### config.mk
export PLATFORM = ihp-sg13g2
export DESIGN_NAME = fma_issue_arbiter_flat
export DESIGN_NICKNAME = d
export VERILOG_FILES = /design/src/rtl/fma_arb_pkg.sv /design/src/rtl/fma_arb_if.sv /design/src/rtl/fma_issue_buf.sv /design/src/rtl/fma_issue_arbiter.sv /design/src/flat_wrapper.sv
export SDC_FILE = /design/constraint.sdc
export NUM_CORES = 1
export LEC_CHECK = 0
export BUFFER_PORTS_ARGS = -buffer_cell sg13g2_buf_2
export CORE_MARGIN = 35
export CORE_UTILIZATION = 54
export CTS_CLUSTER_SIZE = 5
export DETAILED_ROUTE_END_ITERATION = 8
export HOLD_SLACK_MARGIN = 0.05
export PLACE_DENSITY = 0.82
export RECOVER_POWER = 50
export SYNTH_ARGS = -nofsm -noshare
export SYNTH_HDL_FRONTEND = slang
export SYNTH_SLANG_ARGS = --single-unit
### constraint.sdc
create_clock -name clock -period 2.5 [get_ports clock]
set_clock_uncertainty 0.1 [all_clocks]
set_input_delay 0.125 -clock clock [delete_from_list [all_inputs] [get_ports clock]]
set_output_delay 0.125 -clock clock [all_outputs]
set_load 0.01 [all_outputs]
### src/rtl/fma_arb_pkg.sv
// fma_arb_pkg: shared robIdx type, flush
// predicates and constants for the FMA arbiter.
package fma_arb_pkg;
   localparam int PAYLOAD_W_DEF = 220;
   localparam logic [2:0] RM_DYN = 3'd7;

   typedef struct packed {
      logic       flag;
      logic [4:0] value;
   } rob_idx_t;

   function automatic logic isAfter(
      rob_idx_t a,
      rob_idx_t b
   );
      return (a.flag ^ b.flag) ^ (a.value > b.value);
   endfunction

   function automatic logic needFlush(
      rob_idx_t r,
      logic     rdValid,
      rob_idx_t rd,
      logic     rdLevel
   );
      return rdValid
         & (isAfter(r, rd) | (rdLevel & (r == rd)));
   endfunction
endpackage

### src/rtl/fma_arb_if.sv
// fma_arb_if: requester, redirect, issue and
// perf signals of the FMA issue arbiter.
interface fma_arb_if
   import fma_arb_pkg::*;
#(
   parameter int PAYLOAD_W = PAYLOAD_W_DEF
);
   logic [1:0]                req_valid;
   logic [1:0]                req_ready;
   logic [1:0]                req_robIdx_flag;
   logic [1:0][4:0]           req_robIdx_value;
   logic [1:0][2:0]           req_rm;
   logic [1:0][PAYLOAD_W-1:0] req_payload;
   logic [2:0]                frm;
   logic                      redirect_valid;
   logic                      redirect_robIdx_flag;
   logic [4:0]                redirect_robIdx_value;
   logic                      redirect_level;
   logic                      issue_valid;
   logic                      issue_ready;
   logic                      issue_robIdx_flag;
   logic [4:0]                issue_robIdx_value;
   logic [2:0]                issue_rm;
   logic                      issue_src;
   logic [PAYLOAD_W-1:0]      issue_payload;
   logic [15:0]               perf_issue_cnt;
   logic [15:0]               perf_conflict_cnt;

   modport master (
      output req_valid, req_robIdx_flag,
      output req_robIdx_value, req_rm,
      output req_payload, frm,
      output redirect_valid, redirect_level,
      output redirect_robIdx_flag,
      output redirect_robIdx_value,
      output issue_ready,
      input  req_ready, issue_valid,
      input  issue_robIdx_flag,
      input  issue_robIdx_value,
      input  issue_rm, issue_src,
      input  issue_payload,
      input  perf_issue_cnt, perf_conflict_cnt
   );

   modport slave (
      input  req_valid, req_robIdx_flag,
      input  req_robIdx_value, req_rm,
      input  req_payload, frm,
      input  redirect_valid, redirect_level,
      input  redirect_robIdx_flag,
      input  redirect_robIdx_value,
      input  issue_ready,
      output req_ready, issue_valid,
      output issue_robIdx_flag,
      output issue_robIdx_value,
      output issue_rm, issue_src,
      output issue_payload,
      output perf_issue_cnt, perf_conflict_cnt
   );
endinterface

### src/rtl/fma_issue_buf.sv
// fma_issue_buf: 2-entry in-order uop buffer
// with redirect flush and order-keeping compaction.
module fma_issue_buf
   import fma_arb_pkg::*;
#(
   parameter int PAYLOAD_W = PAYLOAD_W_DEF
) (
   input  logic                 clock,
   input  logic                 reset,
   input  logic                 enq,
   input  rob_idx_t             enqRob,
   input  logic [2:0]           enqRm,
   input  logic                 enqSrc,
   input  logic [PAYLOAD_W-1:0] enqPayload,
   input  logic                 deq,
   input  logic                 rdValid,
   input  rob_idx_t             rdRob,
   input  logic                 rdLevel,
   output logic [1:0]           count,
   output rob_idx_t             headRob,
   output logic [2:0]           headRm,
   output logic                 headSrc,
   output logic [PAYLOAD_W-1:0] headPayload
);
   typedef struct packed {
      rob_idx_t             rob;
      logic [2:0]           rm;
      logic                 src;
      logic [PAYLOAD_W-1:0] pl;
   } ent_t;

   ent_t slot0, slot1, inEnt;
   logic keep0, keep1, v0, v1;
   logic [1:0] countN;

   assign inEnt = {enqRob, enqRm, enqSrc, enqPayload};

   assign keep0 = (count != 2'd0)
      & ~needFlush(slot0.rob, rdValid, rdRob, rdLevel);
   assign keep1 = (count == 2'd2)
      & ~needFlush(slot1.rob, rdValid, rdRob, rdLevel);

   // a flushed head is already gone, so deq only pops a survivor
   assign v0 = keep0 & ~deq;
   assign v1 = keep1;
   assign countN = 2'(v0) + 2'(v1) + 2'(enq);

   always_ff @(posedge clock or negedge reset) begin
      if (!reset) count <= 2'd0;
      else        count <= countN;
   end

   always_ff @(posedge clock) begin
      if (!v0) begin
         if (v1)       slot0 <= slot1;
         else if (enq) slot0 <= inEnt;
      end
      if ((v0 ^ v1) & enq) slot1 <= inEnt;
   end

   assign headRob     = slot0.rob;
   assign headRm      = slot0.rm;
   assign headSrc     = slot0.src;
   assign headPayload = slot0.pl;
endmodule

### src/rtl/fma_issue_arbiter.sv
// fma_issue_arbiter: round-robin 2-port FMA
// issue arbiter with rm resolution and counters.
module fma_issue_arbiter
   import fma_arb_pkg::*;
#(
   parameter int PAYLOAD_W = PAYLOAD_W_DEF
) (
   input logic      clock,
   input logic      reset,
   fma_arb_if.slave bus
);
   rob_idx_t [1:0] reqRob;
   rob_idx_t redir, headRob;
   logic [1:0] grant, count;
   logic full, acc, sel, enqStore, deq, rrPtr;
   logic [2:0] enqRm;
   logic [15:0] issueCnt, conflictCnt;

   assign reqRob[0] = {bus.req_robIdx_flag[0],
                       bus.req_robIdx_value[0]};
   assign reqRob[1] = {bus.req_robIdx_flag[1],
                       bus.req_robIdx_value[1]};
   assign redir = {bus.redirect_robIdx_flag,
                   bus.redirect_robIdx_value};

   assign grant[0] = bus.req_valid[0]
      & (~bus.req_valid[1] | ~rrPtr);
   assign grant[1] = bus.req_valid[1]
      & (~bus.req_valid[0] | rrPtr);

   assign full = count == 2'd2;
   assign bus.req_ready = grant & {2{~full & reset}};
   assign acc = |bus.req_ready;
   assign sel = bus.req_ready[1];

   assign enqRm = (bus.req_rm[sel] == RM_DYN)
      ? bus.frm : bus.req_rm[sel];
   // flushed requests are acknowledged but dropped
   assign enqStore = acc & ~needFlush(reqRob[sel],
      bus.redirect_valid, redir, bus.redirect_level);
   assign deq = bus.issue_valid & bus.issue_ready;

   always_ff @(posedge clock or negedge reset) begin
      if (!reset) begin
         rrPtr       <= 1'b0;
         issueCnt    <= 16'd0;
         conflictCnt <= 16'd0;
      end else begin
         if (acc) rrPtr <= ~sel;
         if (deq) issueCnt <= issueCnt + 16'd1;
         if (&bus.req_valid)
            conflictCnt <= conflictCnt + 16'd1;
      end
   end

   fma_issue_buf #(.PAYLOAD_W(PAYLOAD_W)) uBuf (
      .clock       (clock),
      .reset       (reset),
      .enq         (enqStore),
      .enqRob      (reqRob[sel]),
      .enqRm       (enqRm),
      .enqSrc      (sel),
      .enqPayload  (bus.req_payload[sel]),
      .deq         (deq),
      .rdValid     (bus.redirect_valid),
      .rdRob       (redir),
      .rdLevel     (bus.redirect_level),
      .count       (count),
      .headRob     (headRob),
      .headRm      (bus.issue_rm),
      .headSrc     (bus.issue_src),
      .headPayload (bus.issue_payload)
   );

   assign bus.issue_valid        = count != 2'd0;
   assign bus.issue_robIdx_flag  = headRob.flag;
   assign bus.issue_robIdx_value = headRob.value;
   assign bus.perf_issue_cnt     = issueCnt;
   assign bus.perf_conflict_cnt  = conflictCnt;
endmodule

### src/flat_wrapper.sv
// flat-port wrapper written by rule: the top's interface ports become plain ports
module fma_issue_arbiter_flat import fma_arb_pkg::*;
#(
   parameter int PAYLOAD_W = PAYLOAD_W_DEF
)
  (clock, reset, bus_req_valid, bus_req_robIdx_flag, bus_req_robIdx_value, bus_req_rm, bus_req_payload, bus_frm, bus_redirect_valid, bus_redirect_level, bus_redirect_robIdx_flag, bus_redirect_robIdx_value, bus_issue_ready, bus_req_ready, bus_issue_valid, bus_issue_robIdx_flag, bus_issue_robIdx_value, bus_issue_rm, bus_issue_src, bus_issue_payload, bus_perf_issue_cnt, bus_perf_conflict_cnt);
  fma_arb_if #(.PAYLOAD_W(PAYLOAD_W)) bus_i ();
  input logic clock;
  input logic reset;
  input wire logic [$bits(bus_i.req_valid)-1:0] bus_req_valid;
  input wire logic [$bits(bus_i.req_robIdx_flag)-1:0] bus_req_robIdx_flag;
  input wire logic [$bits(bus_i.req_robIdx_value)-1:0] bus_req_robIdx_value;
  input wire logic [$bits(bus_i.req_rm)-1:0] bus_req_rm;
  input wire logic [$bits(bus_i.req_payload)-1:0] bus_req_payload;
  input wire logic [$bits(bus_i.frm)-1:0] bus_frm;
  input wire logic [$bits(bus_i.redirect_valid)-1:0] bus_redirect_valid;
  input wire logic [$bits(bus_i.redirect_level)-1:0] bus_redirect_level;
  input wire logic [$bits(bus_i.redirect_robIdx_flag)-1:0] bus_redirect_robIdx_flag;
  input wire logic [$bits(bus_i.redirect_robIdx_value)-1:0] bus_redirect_robIdx_value;
  input wire logic [$bits(bus_i.issue_ready)-1:0] bus_issue_ready;
  output wire logic [$bits(bus_i.req_ready)-1:0] bus_req_ready;
  output wire logic [$bits(bus_i.issue_valid)-1:0] bus_issue_valid;
  output wire logic [$bits(bus_i.issue_robIdx_flag)-1:0] bus_issue_robIdx_flag;
  output wire logic [$bits(bus_i.issue_robIdx_value)-1:0] bus_issue_robIdx_value;
  output wire logic [$bits(bus_i.issue_rm)-1:0] bus_issue_rm;
  output wire logic [$bits(bus_i.issue_src)-1:0] bus_issue_src;
  output wire logic [$bits(bus_i.issue_payload)-1:0] bus_issue_payload;
  output wire logic [$bits(bus_i.perf_issue_cnt)-1:0] bus_perf_issue_cnt;
  output wire logic [$bits(bus_i.perf_conflict_cnt)-1:0] bus_perf_conflict_cnt;
  assign bus_i.req_valid = bus_req_valid;
  assign bus_i.req_robIdx_flag = bus_req_robIdx_flag;
  assign bus_i.req_robIdx_value = bus_req_robIdx_value;
  assign bus_i.req_rm = bus_req_rm;
  assign bus_i.req_payload = bus_req_payload;
  assign bus_i.frm = bus_frm;
  assign bus_i.redirect_valid = bus_redirect_valid;
  assign bus_i.redirect_level = bus_redirect_level;
  assign bus_i.redirect_robIdx_flag = bus_redirect_robIdx_flag;
  assign bus_i.redirect_robIdx_value = bus_redirect_robIdx_value;
  assign bus_i.issue_ready = bus_issue_ready;
  assign bus_req_ready = bus_i.req_ready;
  assign bus_issue_valid = bus_i.issue_valid;
  assign bus_issue_robIdx_flag = bus_i.issue_robIdx_flag;
  assign bus_issue_robIdx_value = bus_i.issue_robIdx_value;
  assign bus_issue_rm = bus_i.issue_rm;
  assign bus_issue_src = bus_i.issue_src;
  assign bus_issue_payload = bus_i.issue_payload;
  assign bus_perf_issue_cnt = bus_i.perf_issue_cnt;
  assign bus_perf_conflict_cnt = bus_i.perf_conflict_cnt;
  fma_issue_arbiter #(.PAYLOAD_W(PAYLOAD_W)) u_core (.clock(clock), .reset(reset), .bus(bus_i));
endmodule
### Yosys cells after proc, flatten, opt, wreduce, memory -nomap -nowiden

Index checks and enable logic that the tools add are counted.

* bitwise gates (word level): 38
* $lt $le $gt $ge: 4
* mux-type cells: 9
* reductions and logical operators: 5
* add/subtract/negate cells: 4
* equality and inequality tests: 5

Operators by type and width (count)
* $mux 230: 2
* $mux 220: 2
* $add 16x1->16 const B: 2
* $eq 6x6->1: 3
* $and 1x1->1: 15
* $gt 5x5->1: 3
* $mux 6: 2
* $not 1->1: 10
* $mux 3: 3
* $xor 1x1->1: 7
* $or 1x1->1: 5
* $reduce_and 2->1: 2
* $reduce_bool 2->1: 2
* $eq 3x3->1 const B: 1
* $add 1x1->2: 1
* $add 2x1->2: 1
* $and 2x2->2: 1
* $eq 2x2->1 const B: 1
* $lt 1x2->1 const B: 1
* $reduce_or 2->1: 1

* register bits: 495
* input port bits: 474
* output and inout bits: 265

### Depth between registers and ports, before layout

Gate-level depths: netlist of run 1.

* depth in word-level cells: 14
* mapped depth: 16
* depth with buffers taken out: 10

### Modules after synthesis

From an unflattened synthesis of run 1, not the netlist that was laid out.

* cell total of the unflattened synthesis: 2236
* area total of the unflattened synthesis: 45320.0 µm²

By module, submodules not included
* fma_issue_buf: times used 1, cells each 1801, area an instance 37786.7 µm², seq. area each 22632.8 µm²
* fma_issue_arbiter: times used 1, cells each 435, area an instance 7533.3 µm², seq. area each 1616.6 µm²

### Worst setup path before layout of run 1

No wires, ideal clock.

* path type: reg-to-reg
* from: register u_core.uBuf.count[0]
* to: register u_core.uBuf.slot1[221] (netlist bit)
* setup slack: 0.388 ns
* required time: 2.278 ns
* stages on the path, launching flop included: 15
* arrival: 1.890 ns
* path through: dfrbpq_1 nand2b_2 nand4_1 buf_4 mux2_1 buf_4 a221oi_1 nor4_1 mux2_1 buf_4 a221oi_1 buf_8 buf_16 buf_16 mux2_1

* word-level cells in the longest chain between the ends: 13

RTL lines
* start: declaration: line fma_issue_buf.sv:19 `output logic [1:0] count,`
* start signal: assignment: line fma_issue_buf.sv:50 `else count <= countN;`
* $eq 2x2->1: line fma_issue_buf.sv:40, fma_issue_arbiter.sv:31
* $not 1->1: line fma_issue_arbiter.sv:32 `assign bus.req_ready = grant & {2{~full & reset}};`
* $and 1x1->1: line fma_issue_arbiter.sv:32
* $and 2x2->2: line fma_issue_arbiter.sv:32
* $mux 6 (implied by the code) (2 in a row): line fma_issue_arbiter.sv:39 `assign enqStore = acc & ~needFlush(reqRob[sel],`
* $gt 5x5->1 (tied with other cells): line fma_arb_pkg.sv:16 `return (a.flag ^ b.flag) ^ (a.value > b.value);`
* $xor 1x1->1 / $and 1x1->1 (equally long branches): line fma_arb_pkg.sv:16, fma_arb_pkg.sv:26
* $or 1x1->1: line fma_arb_pkg.sv:26 `& (isAfter(r, rd) | (rdLevel & (r == rd)));`
* $and 1x1->1: line fma_arb_pkg.sv:26
* $not 1->1: line fma_issue_arbiter.sv:39
* $and 1x1->1: line fma_issue_arbiter.sv:39
* $and 1x1->1: line fma_issue_buf.sv:58 `if ((v0 ^ v1) & enq) slot1 <= inEnt;`
* end signal: assignment: line fma_issue_buf.sv:58
* end: declaration: line fma_issue_buf.sv:32 `ent_t slot0, slot1, inEnt;`

Several ways; a longest one is shown, not always the timed one. The select of a mux whose other input is x is not followed.
A chain may end at the register's enable or synchronous reset.

### Worst setup path in the final report of run 1

* from: input bus_req_valid[0]
* to: register u_core.uBuf.slot0, in the netlist u_core.uBuf.headPayload[158]

* word-level cells in the longest chain between the ends: 14

RTL lines
* start: declaration: line flat_wrapper.sv:10 `input wire logic [$bits(bus_i.req_valid)-1:0] bus_req_valid;`
* $not 1->1: line fma_issue_arbiter.sv:29 `& (~bus.req_valid[0] | rrPtr);`
* $or 1x1->1: line fma_issue_arbiter.sv:29
* $and 1x1->1: line fma_issue_arbiter.sv:29
* $and 2x2->2 *: line fma_issue_arbiter.sv:32
* $mux 6 (implied by the code) (2 in a row): line fma_issue_arbiter.sv:39
* $gt 5x5->1 (tied with other cells): line fma_arb_pkg.sv:16
* $xor 1x1->1 / $and 1x1->1 (equally long branches): line fma_arb_pkg.sv:16, fma_arb_pkg.sv:26
* $or 1x1->1: line fma_arb_pkg.sv:26
* $and 1x1->1: line fma_arb_pkg.sv:26
* $not 1->1: line fma_issue_arbiter.sv:39
* $and 1x1->1: line fma_issue_arbiter.sv:39
* $reduce_bool 2->1 (no line)
* $reduce_and 2->1 (no line)
* end signal: assignment: line fma_issue_buf.sv:55 `if (v1) slot0 <= slot1;`
* end signal: assignment: line fma_issue_buf.sv:56 `else if (enq) slot0 <= inEnt;`
* end: declaration: line fma_issue_buf.sv:32

Every way passes the cells marked *; elsewhere a longest branch is shown, timed or not. The select of a mux whose other input is x is not followed.

==> results.sh, run 1 <==
export IMPL_status="complete, but fails checks"
export IMPL_violations="fanout limit, setup timing"
export IMPL_grt_total_usage_pct=17.24
export IMPL_fp_row_count=76
export IMPL_grt_pass1_wl_um=252500
export IMPL_area_growth_pct=51.12
export IMPL_synth_area_um2=45700
export IMPL_die_height_um=360.9
export IMPL_slew_limit_headroom_pct=85.21
export IMPL_synth_ff_type="dfrbpq_1"
export IMPL_ys_seq_elements=495
export IMPL_drtIter0Drc=4098
export IMPL_cp_cell_sequence="dlygate4sd3_1 > buf_2 > nand2b_1 > nand4_1 > buf_2 > mux2_1 > buf_2 > nor2_1 > nor4_2 > mux2_2 > a221oi_1 > buf_4 > buf_8 > buf_1 > a221oi_1"
export IMPL_cts_buffers=116
export IMPL_hold_viol_final=0
export IMPL_totalWireLength_um=194700
export IMPL_globalplace_congestion=0.6586
export IMPL_worstPathRequired_ns=2.58
export IMPL_drv_slew=0
export IMPL_fin_crit_sh_pct=101.0
export IMPL_fin_nets=4902
export IMPL_cp_slowest_cell="dlygate4sd3_1"
export IMPL_nWellTaps=0
export IMPL_detail_route_antenna_nets=0
export IMPL_cp_start_kind="input port"
export IMPL_cts_tree="built"
export IMPL_power_leakage_nw=1773
export IMPL_root_buffer="buf_16"
export IMPL_antenna_found_initial=0
export IMPL_crit_type="in2reg"
export IMPL_die_w_um=360.9
export IMPL_syn_inst=2528
export IMPL_total_power_mw=38.23
export IMPL_io_pins=739
export IMPL_timing_hold_ws_ns=0.1170
export IMPL_period_minus_slack_ns=2.525
export IMPL_maxCapViolations=0
export IMPL_core_um2=83430
export IMPL_yosys_warnings=1
export IMPL_wl_per_cell_um=43.87
export IMPL_cp_common_cell="buf_2"
export IMPL_clock_sinks=495
export IMPL_syn_area_per_cell_um2=18.08
export IMPL_cts_buffer_depth=3
export IMPL_first_global_vias=28390
export IMPL_synth_seq_area_share_pct=53.07
export IMPL_endpoint_kind="register"
export IMPL_worstMarginPinSlew_ns=0.3708
export IMPL_synth_cell_types=36
export IMPL_num_antenna_cells=0
export IMPL_postPlaceCellArea_um2=54980
export IMPL_power_per_cell_area_nw_per_um2=553.5
export IMPL_clk_insertion_delay_late_ns=0.35
export IMPL_cp_max_fo=8
export IMPL_start_util_pct=54.78
export IMPL_io_buffers=738
export IMPL_fin_ws_ns=-0.02477
export IMPL_rsz0062_at_grt="yes"
export IMPL_setup_viol=3
export IMPL_drc_errors=0
export IMPL_overflow=0
export IMPL_cpPeakStageDelay_ns=0.38
export IMPL_worstPathArrival_ns=2.61
export IMPL_ir_worst_vdd_v=0.03919
export IMPL_final_util_pct=82.78
export IMPL_cts_reportedPaths_clkPinSlew_ns=0.03
export IMPL_drive_above_1_share_pct=28.63
export IMPL_grt_max_degree=17
export IMPL_first_pass_iters=5
export IMPL_die_area_um2=130300
export IMPL_via_per_inst=6.973
export IMPL_h_tree_depth=4
export IMPL_fmax_mhz=396.1
export IMPL_final_area_um2=69060
export IMPL_dp_hpwl_um=102300
export IMPL_drv_fanout=1
export IMPL_num_vias=30950
export IMPL_hp_class="in2reg"
final timing paths:
path                                          startpoint                              end  slack [ns]  cells past startpoint
setup / recovery                        bus_req_valid[0]     u_core.uBuf.headPayload[158]       -0.02                     15
hold / removal                                bus_frm[2]           u_core.uBuf.slot1[223]        0.12                      4
setup reg to reg                            u_core.rrPtr     u_core.uBuf.headPayload[158]       -0.01                     13
hold reg to reg            u_core.bus.perf_issue_cnt[15]    u_core.bus.perf_issue_cnt[15]        0.19                      1
max in group asynchronous                          reset    u_core.bus.perf_issue_cnt[10]        1.44                      5
min in group asynchronous                          reset  u_core.bus.perf_conflict_cnt[3]        0.13                      2
cell usage after synthesis, types with 13 or more instances:
cell type | n | share of area, %
buf_16 | 27 | 2.7
a21oi_1 | 242 | 4.8
nand3_1 | 13 | 0.26
nor2_1 | 456 | 7.2
buf_1 | 87 | 1.4
nand2b_1 | 15 | 0.30
o21ai_1 | 19 | 0.38
nor2b_1 | 14 | 0.28
dfrbpq_1 | 495 | 53
xnor2_1 | 29 | 0.92
a21oi_2 | 210 | 6.7
and2_1 | 228 | 4.5
buf_8 | 71 | 3.7
nand2_1 | 29 | 0.46
inv_1 | 252 | 3.0
a221oi_1 | 237 | 7.5
what timing repair did:
action,in CTS,in global routing
pin swaps,3,10
hold endpoints to repair,457,2
setup endpoints to repair,280,447
setup buffers,5,9
gates resized for setup,9,158
hold buffers,456,2
cell families (layout without fill, tap and decap cells):
| logic type | count (synthesis) | in the layout | share of synthesized area (%) |
|---|---|---|---|
| compound gates | 728 | 728 | 19.89 |
| xor+xnor | 41 | 41 | 1.302 |
| buf+inv | 462 | 1914 | 11.36 |
| flops | 495 | 495 | 53.07 |
| mux | 10 | 10 | 0.4050 |
| other cells | 1 | 460 | 0.01588 |
| simple gates | 791 | 791 | 13.96 |
metal layers:
metal	wire [µm]	GRT usage, %	share of wire, %
Metal2	82270	40.44	42
Metal3	84380	27.87	43
Metal5	1831	0.2222	0.94
Metal4	26240	1.766	13
state kept, by name, indices dropped and copies added (netlist names):
signal / flops
u_core.rrPtr: 1
u_core.uBuf.slot1: 230
u_core.uBuf.count: 2
u_core.uBuf.headSrc: 1
u_core.uBuf.headRm: 3
u_core.bus.perf_issue_cnt: 16
u_core.uBuf.headRob: 6
u_core.uBuf.headPayload: 220
u_core.bus.perf_conflict_cnt: 16
worst max-delay path: cells and delay by family:
family / cells / cell delay, ns
buffers and inverters: 7 / 1.24
AOI/OAI and AO/OA: 2 / 0.44
muxes: 2 / 0.40
and+or+nand+nor: 4 / 0.41
stage by stage:
stage | TNS, ns | worst slack, ns | instances
4_1_cts | 0 | 0.0004372 | 4431
2_1_floorplan | 0 | 0.3880 | 2987
3_3_place_gp | -2.039 | -0.05539 | 3840
5_1_grt | -10.95 | -0.1604 | 4439
3_5_place_dp | -21.71 | -0.3513 | 3841
6_report | -0.05242 | -0.02477 | 4439
cell usage in the layout (no fill, tap or decap), types with 2 or more instances in the layout:
master / Yosys / routed
a21o_1: 8 / 8
nand2b_1: 15 / 15
nor2b_1: 14 / 14
buf_16: 27 / 134
mux2_2: 2 / 3
a21oi_1: 242 / 241
buf_2: 12 / 832
and4_1: 4 / 4
dfrbpq_1: 495 / 494
xor2_1: 12 / 12
nor2_1: 456 / 454
buf_4: 12 / 30
inv_1: 252 / 251
nand3_1: 13 / 13
nor3_1: 5 / 5
a221oi_1: 237 / 237
buf_1: 87 / 162
buf_8: 71 / 47
or3_1: 2 / 2
and2_1: 228 / 227
tiehi: 1 / 460
mux2_1: 8 / 7
nor4_1: 6 / 3
nor4_2: 0 / 3
a21oi_2: 210 / 211
inv_2: 1 / 2
a22oi_1: 12 / 12
nor2_2: 3 / 5
o21ai_1: 19 / 19
nand2_1: 29 / 29
xnor2_1: 29 / 29
or2_1: 3 / 3
nand4_1: 9 / 9
dlygate4sd3_1: 0 / 456
cell type report:
type / count / area (µm²)
fill: 2205 / 14370
multi-input combinational: 1570 / 16300
tie: 460 / 3338
sequential: 495 / 24250
clock buffer: 129 / 5851
inverter: 253 / 1381
timing repair buffer: 1532 / 17940
power breakdown:
group	internal [mW]	switching (mW)
logic	3.95	5.96
clock network	7.46	3.28
registers	15.7	1.89
No activity file was read; power rests on OpenSTA's default activity.
==> inputs of run 2 (changes only) <==
--- a/config.mk
+++ b/config.mk
@@ -11,8 +11,7 @@
 export CTS_CLUSTER_SIZE = 5
 export DETAILED_ROUTE_END_ITERATION = 8
 export HOLD_SLACK_MARGIN = 0.05
-export PLACE_DENSITY = 0.82
-export RECOVER_POWER = 50
+export PLACE_DENSITY_LB_ADDON = 0.3
 export SYNTH_ARGS = -nofsm -noshare
 export SYNTH_HDL_FRONTEND = slang
 export SYNTH_SLANG_ARGS = --single-unit
==> run 2 against run 1 <==
The flow still finishes with violations (fanout limit, setup timing). Clock-buffer cell count unchanged. Power is 0.51% lower. Final cell count up 0.18%. Maximum frequency down 6.0%. Sequential power barely moved. Clock power hardly changed.
==> results.sh, run 2 (same netlist as run 1, synthesis figures left out) <==
export IMPL_status="complete, but fails checks"
export IMPL_violations="fanout limit, setup timing"
export IMPL_fin_ws_ns=-0.1866
export IMPL_core_um2=83430
export IMPL_cts_buffer_depth=3
export IMPL_ir_worst_vdd_v=0.01049
export IMPL_h_tree_depth=4
export IMPL_overflow=0
export IMPL_slew_limit_headroom_pct=86.12
export IMPL_crit_type="in2reg"
export IMPL_cp_start_kind="input port"
export IMPL_fin_nets=4910
export IMPL_final_cells=4447
export IMPL_drv_fanout=1
export IMPL_fillerInstances=2271
export IMPL_total_power_mw=38.03
export IMPL_place_inst=3840
export IMPL_largest_register="u_core.uBuf.slot1"
export IMPL_die_w_um=360.9
export IMPL_dp_hpwl_um=101500
export IMPL_maxCapViolations=0
export IMPL_cts_tree="built"
export IMPL_final_util_pct=82.99
export IMPL_first_global_vias=27730
export IMPL_first_pass_iters=5
export IMPL_die_height_um=360.9
export IMPL_die_area_um2=130300
export IMPL_cp_max_fo=8
export IMPL_layout_common_cells="buf_2, dfrbpq_1, dlygate4sd3_1"
export IMPL_fp_row_count=76
export IMPL_crit_start="bus_req_valid[0]"
export IMPL_grt_total_usage_pct=16.67
export IMPL_wirelength_metal2_um=83190
export IMPL_grt_pass1_wl_um=244700
export IMPL_period_minus_slack_ns=2.687
export IMPL_drc_errors=0
export IMPL_setup_viol=313
export IMPL_area_growth_pct=51.51
export IMPL_grt_max_degree=17
export IMPL_hold_viol_final=0
export IMPL_nWellTaps=0
export IMPL_drv_slew=0
export IMPL_worstPathArrival_ns=2.81
export IMPL_via_per_inst=6.817
export IMPL_endpoint_kind="register"
export IMPL_detail_route_antenna_nets=0
export IMPL_clk_insertion_delay_late_ns=0.35
export IMPL_cts_reportedPaths_clkPinSlew_ns=0.02
export IMPL_cts_buffers=116
export IMPL_power_frac_clock_pct=28.1
export IMPL_timing_hold_ws_ns=0.1059
export IMPL_mostFrequentLayoutCell="buf_2"
export IMPL_num_vias=30320
export IMPL_internal_power_mw=27.12
export IMPL_power_leakage_nw=1746
export IMPL_io_pins=739
export IMPL_num_antenna_cells=0
export IMPL_r2r_start="u_core.uBuf.count[0]"
export IMPL_fmax_mhz=372.2
export IMPL_metal4_wirelength_um=26050
export IMPL_pwr_share_comb_pct=26.0
export IMPL_wl_per_cell_um=42.94
export IMPL_globalplace_congestion=0.6491
export IMPL_switching_share_pct=28.68
export IMPL_hp_class="in2reg"
export IMPL_worstHoldStart="bus_req_payload[405]"
export IMPL_clock_sinks=495
export IMPL_io_buffers=738
export IMPL_worstMarginPinSlew_ns=0.3480
export IMPL_finalSetupTns_ns=-14.17
export IMPL_worstPathRequired_ns=2.62
export IMPL_start_util_pct=54.78
export IMPL_p_seq_share_pct=45.9
export IMPL_antenna_found_initial=0
export IMPL_drive_above_1_share_pct=28.09
export IMPL_p_sw_mw=10.91
export IMPL_power_per_cell_area_nw_per_um2=549.3
export IMPL_fin_crit_sh_pct=107.5
export IMPL_largest_reg_flops=230
export IMPL_wl_metal3_um=79990
export IMPL_root_buffer="buf_16"
export IMPL_totalWireLength_um=190900
export IMPL_drtIter0Drc=4129
==> run 2: worst paths after layout <==
kind	cells past startpoint	endpoint	slack (ns)
max	18	u_core.uBuf.slot1[89]	-0.19
min	4	u_core.uBuf.slot1[185]	0.11
max reg2reg	16	u_core.uBuf.slot1[89]	-0.14
min reg2reg	1	u_core.bus.perf_conflict_cnt[9]	0.19
max in group asynchronous	5	u_core.bus.perf_conflict_cnt[6]	1.24
min in group asynchronous	2	u_core.uBuf.count[0]	0.28
==> run 2: worst max-delay path: stages <==
cell,delay (ns)
dlygate4sd3_1,0.37
buf_2,0.12
nand2b_1,0.06
nand4_1,0.22
buf_2,0.16
mux2_1,0.17
a221oi_1,0.15
nor4_2,0.19
mux2_2,0.24
a221oi_1,0.15
buf_2,0.12
buf_1,0.07
buf_1,0.08
buf_8,0.10
buf_8,0.09
buf_1,0.17
nor2_1,0.12
a21oi_2,0.08
==> run 2: timing repair <==
item	4_1_cts	5_1_grt
setup endpoints to repair	41	455
setup buffers	3	12
hold endpoints to repair	470	4
hold buffers	463	4
pin swaps	1	13
resized for setup	11	123
==> run 2: power by group through the flow <==
stage / clock [mW] / combinational (mW) / sequential (mW)
finish: 10.7 / 9.89 / 17.4
global placement: 0 / 7.47 / 16.9
detailed placement: 0 / 7.67 / 17.0
CTS: 10.4 / 8.40 / 17.0
floorplan: 0 / 4.37 / 17.0
global route: 10.9 / 10.4 / 17.6
==> run 2: per-stage QoR <==
stage / setup WS (ns) / cell area, µm²
floorplan: 0.3880 / 49030
global placement: 0.06590 / 55030
detailed placement: -0.07712 / 55050
CTS: 0.01120 / 68530
global route: -0.2071 / 69240
finish: -0.1866 / 69240
==> run 2: final cells by class <==
type / instances / area, µm² / area share, %
Sequential cell: 495 / 24250 / 35.03
Timing Repair Buffer: 1540 / 18110 / 26.15
Multi-Input combinational cell: 1570 / 16310 / 23.55
Clock buffer: 129 / 5851 / 8.451
Tie cell: 460 / 3338 / 4.822
Inverter: 253 / 1379 / 1.992
==> run 2: routing by layer <==
layer	GRT usage (%)	part of all wire [%]	vias to the layer above
Metal4	2.078	14	174
Metal2	39.72	44	14550
Metal1	-	-	12380
Metal3	26.11	42	3204
Metal5	0.2635	0.90	-
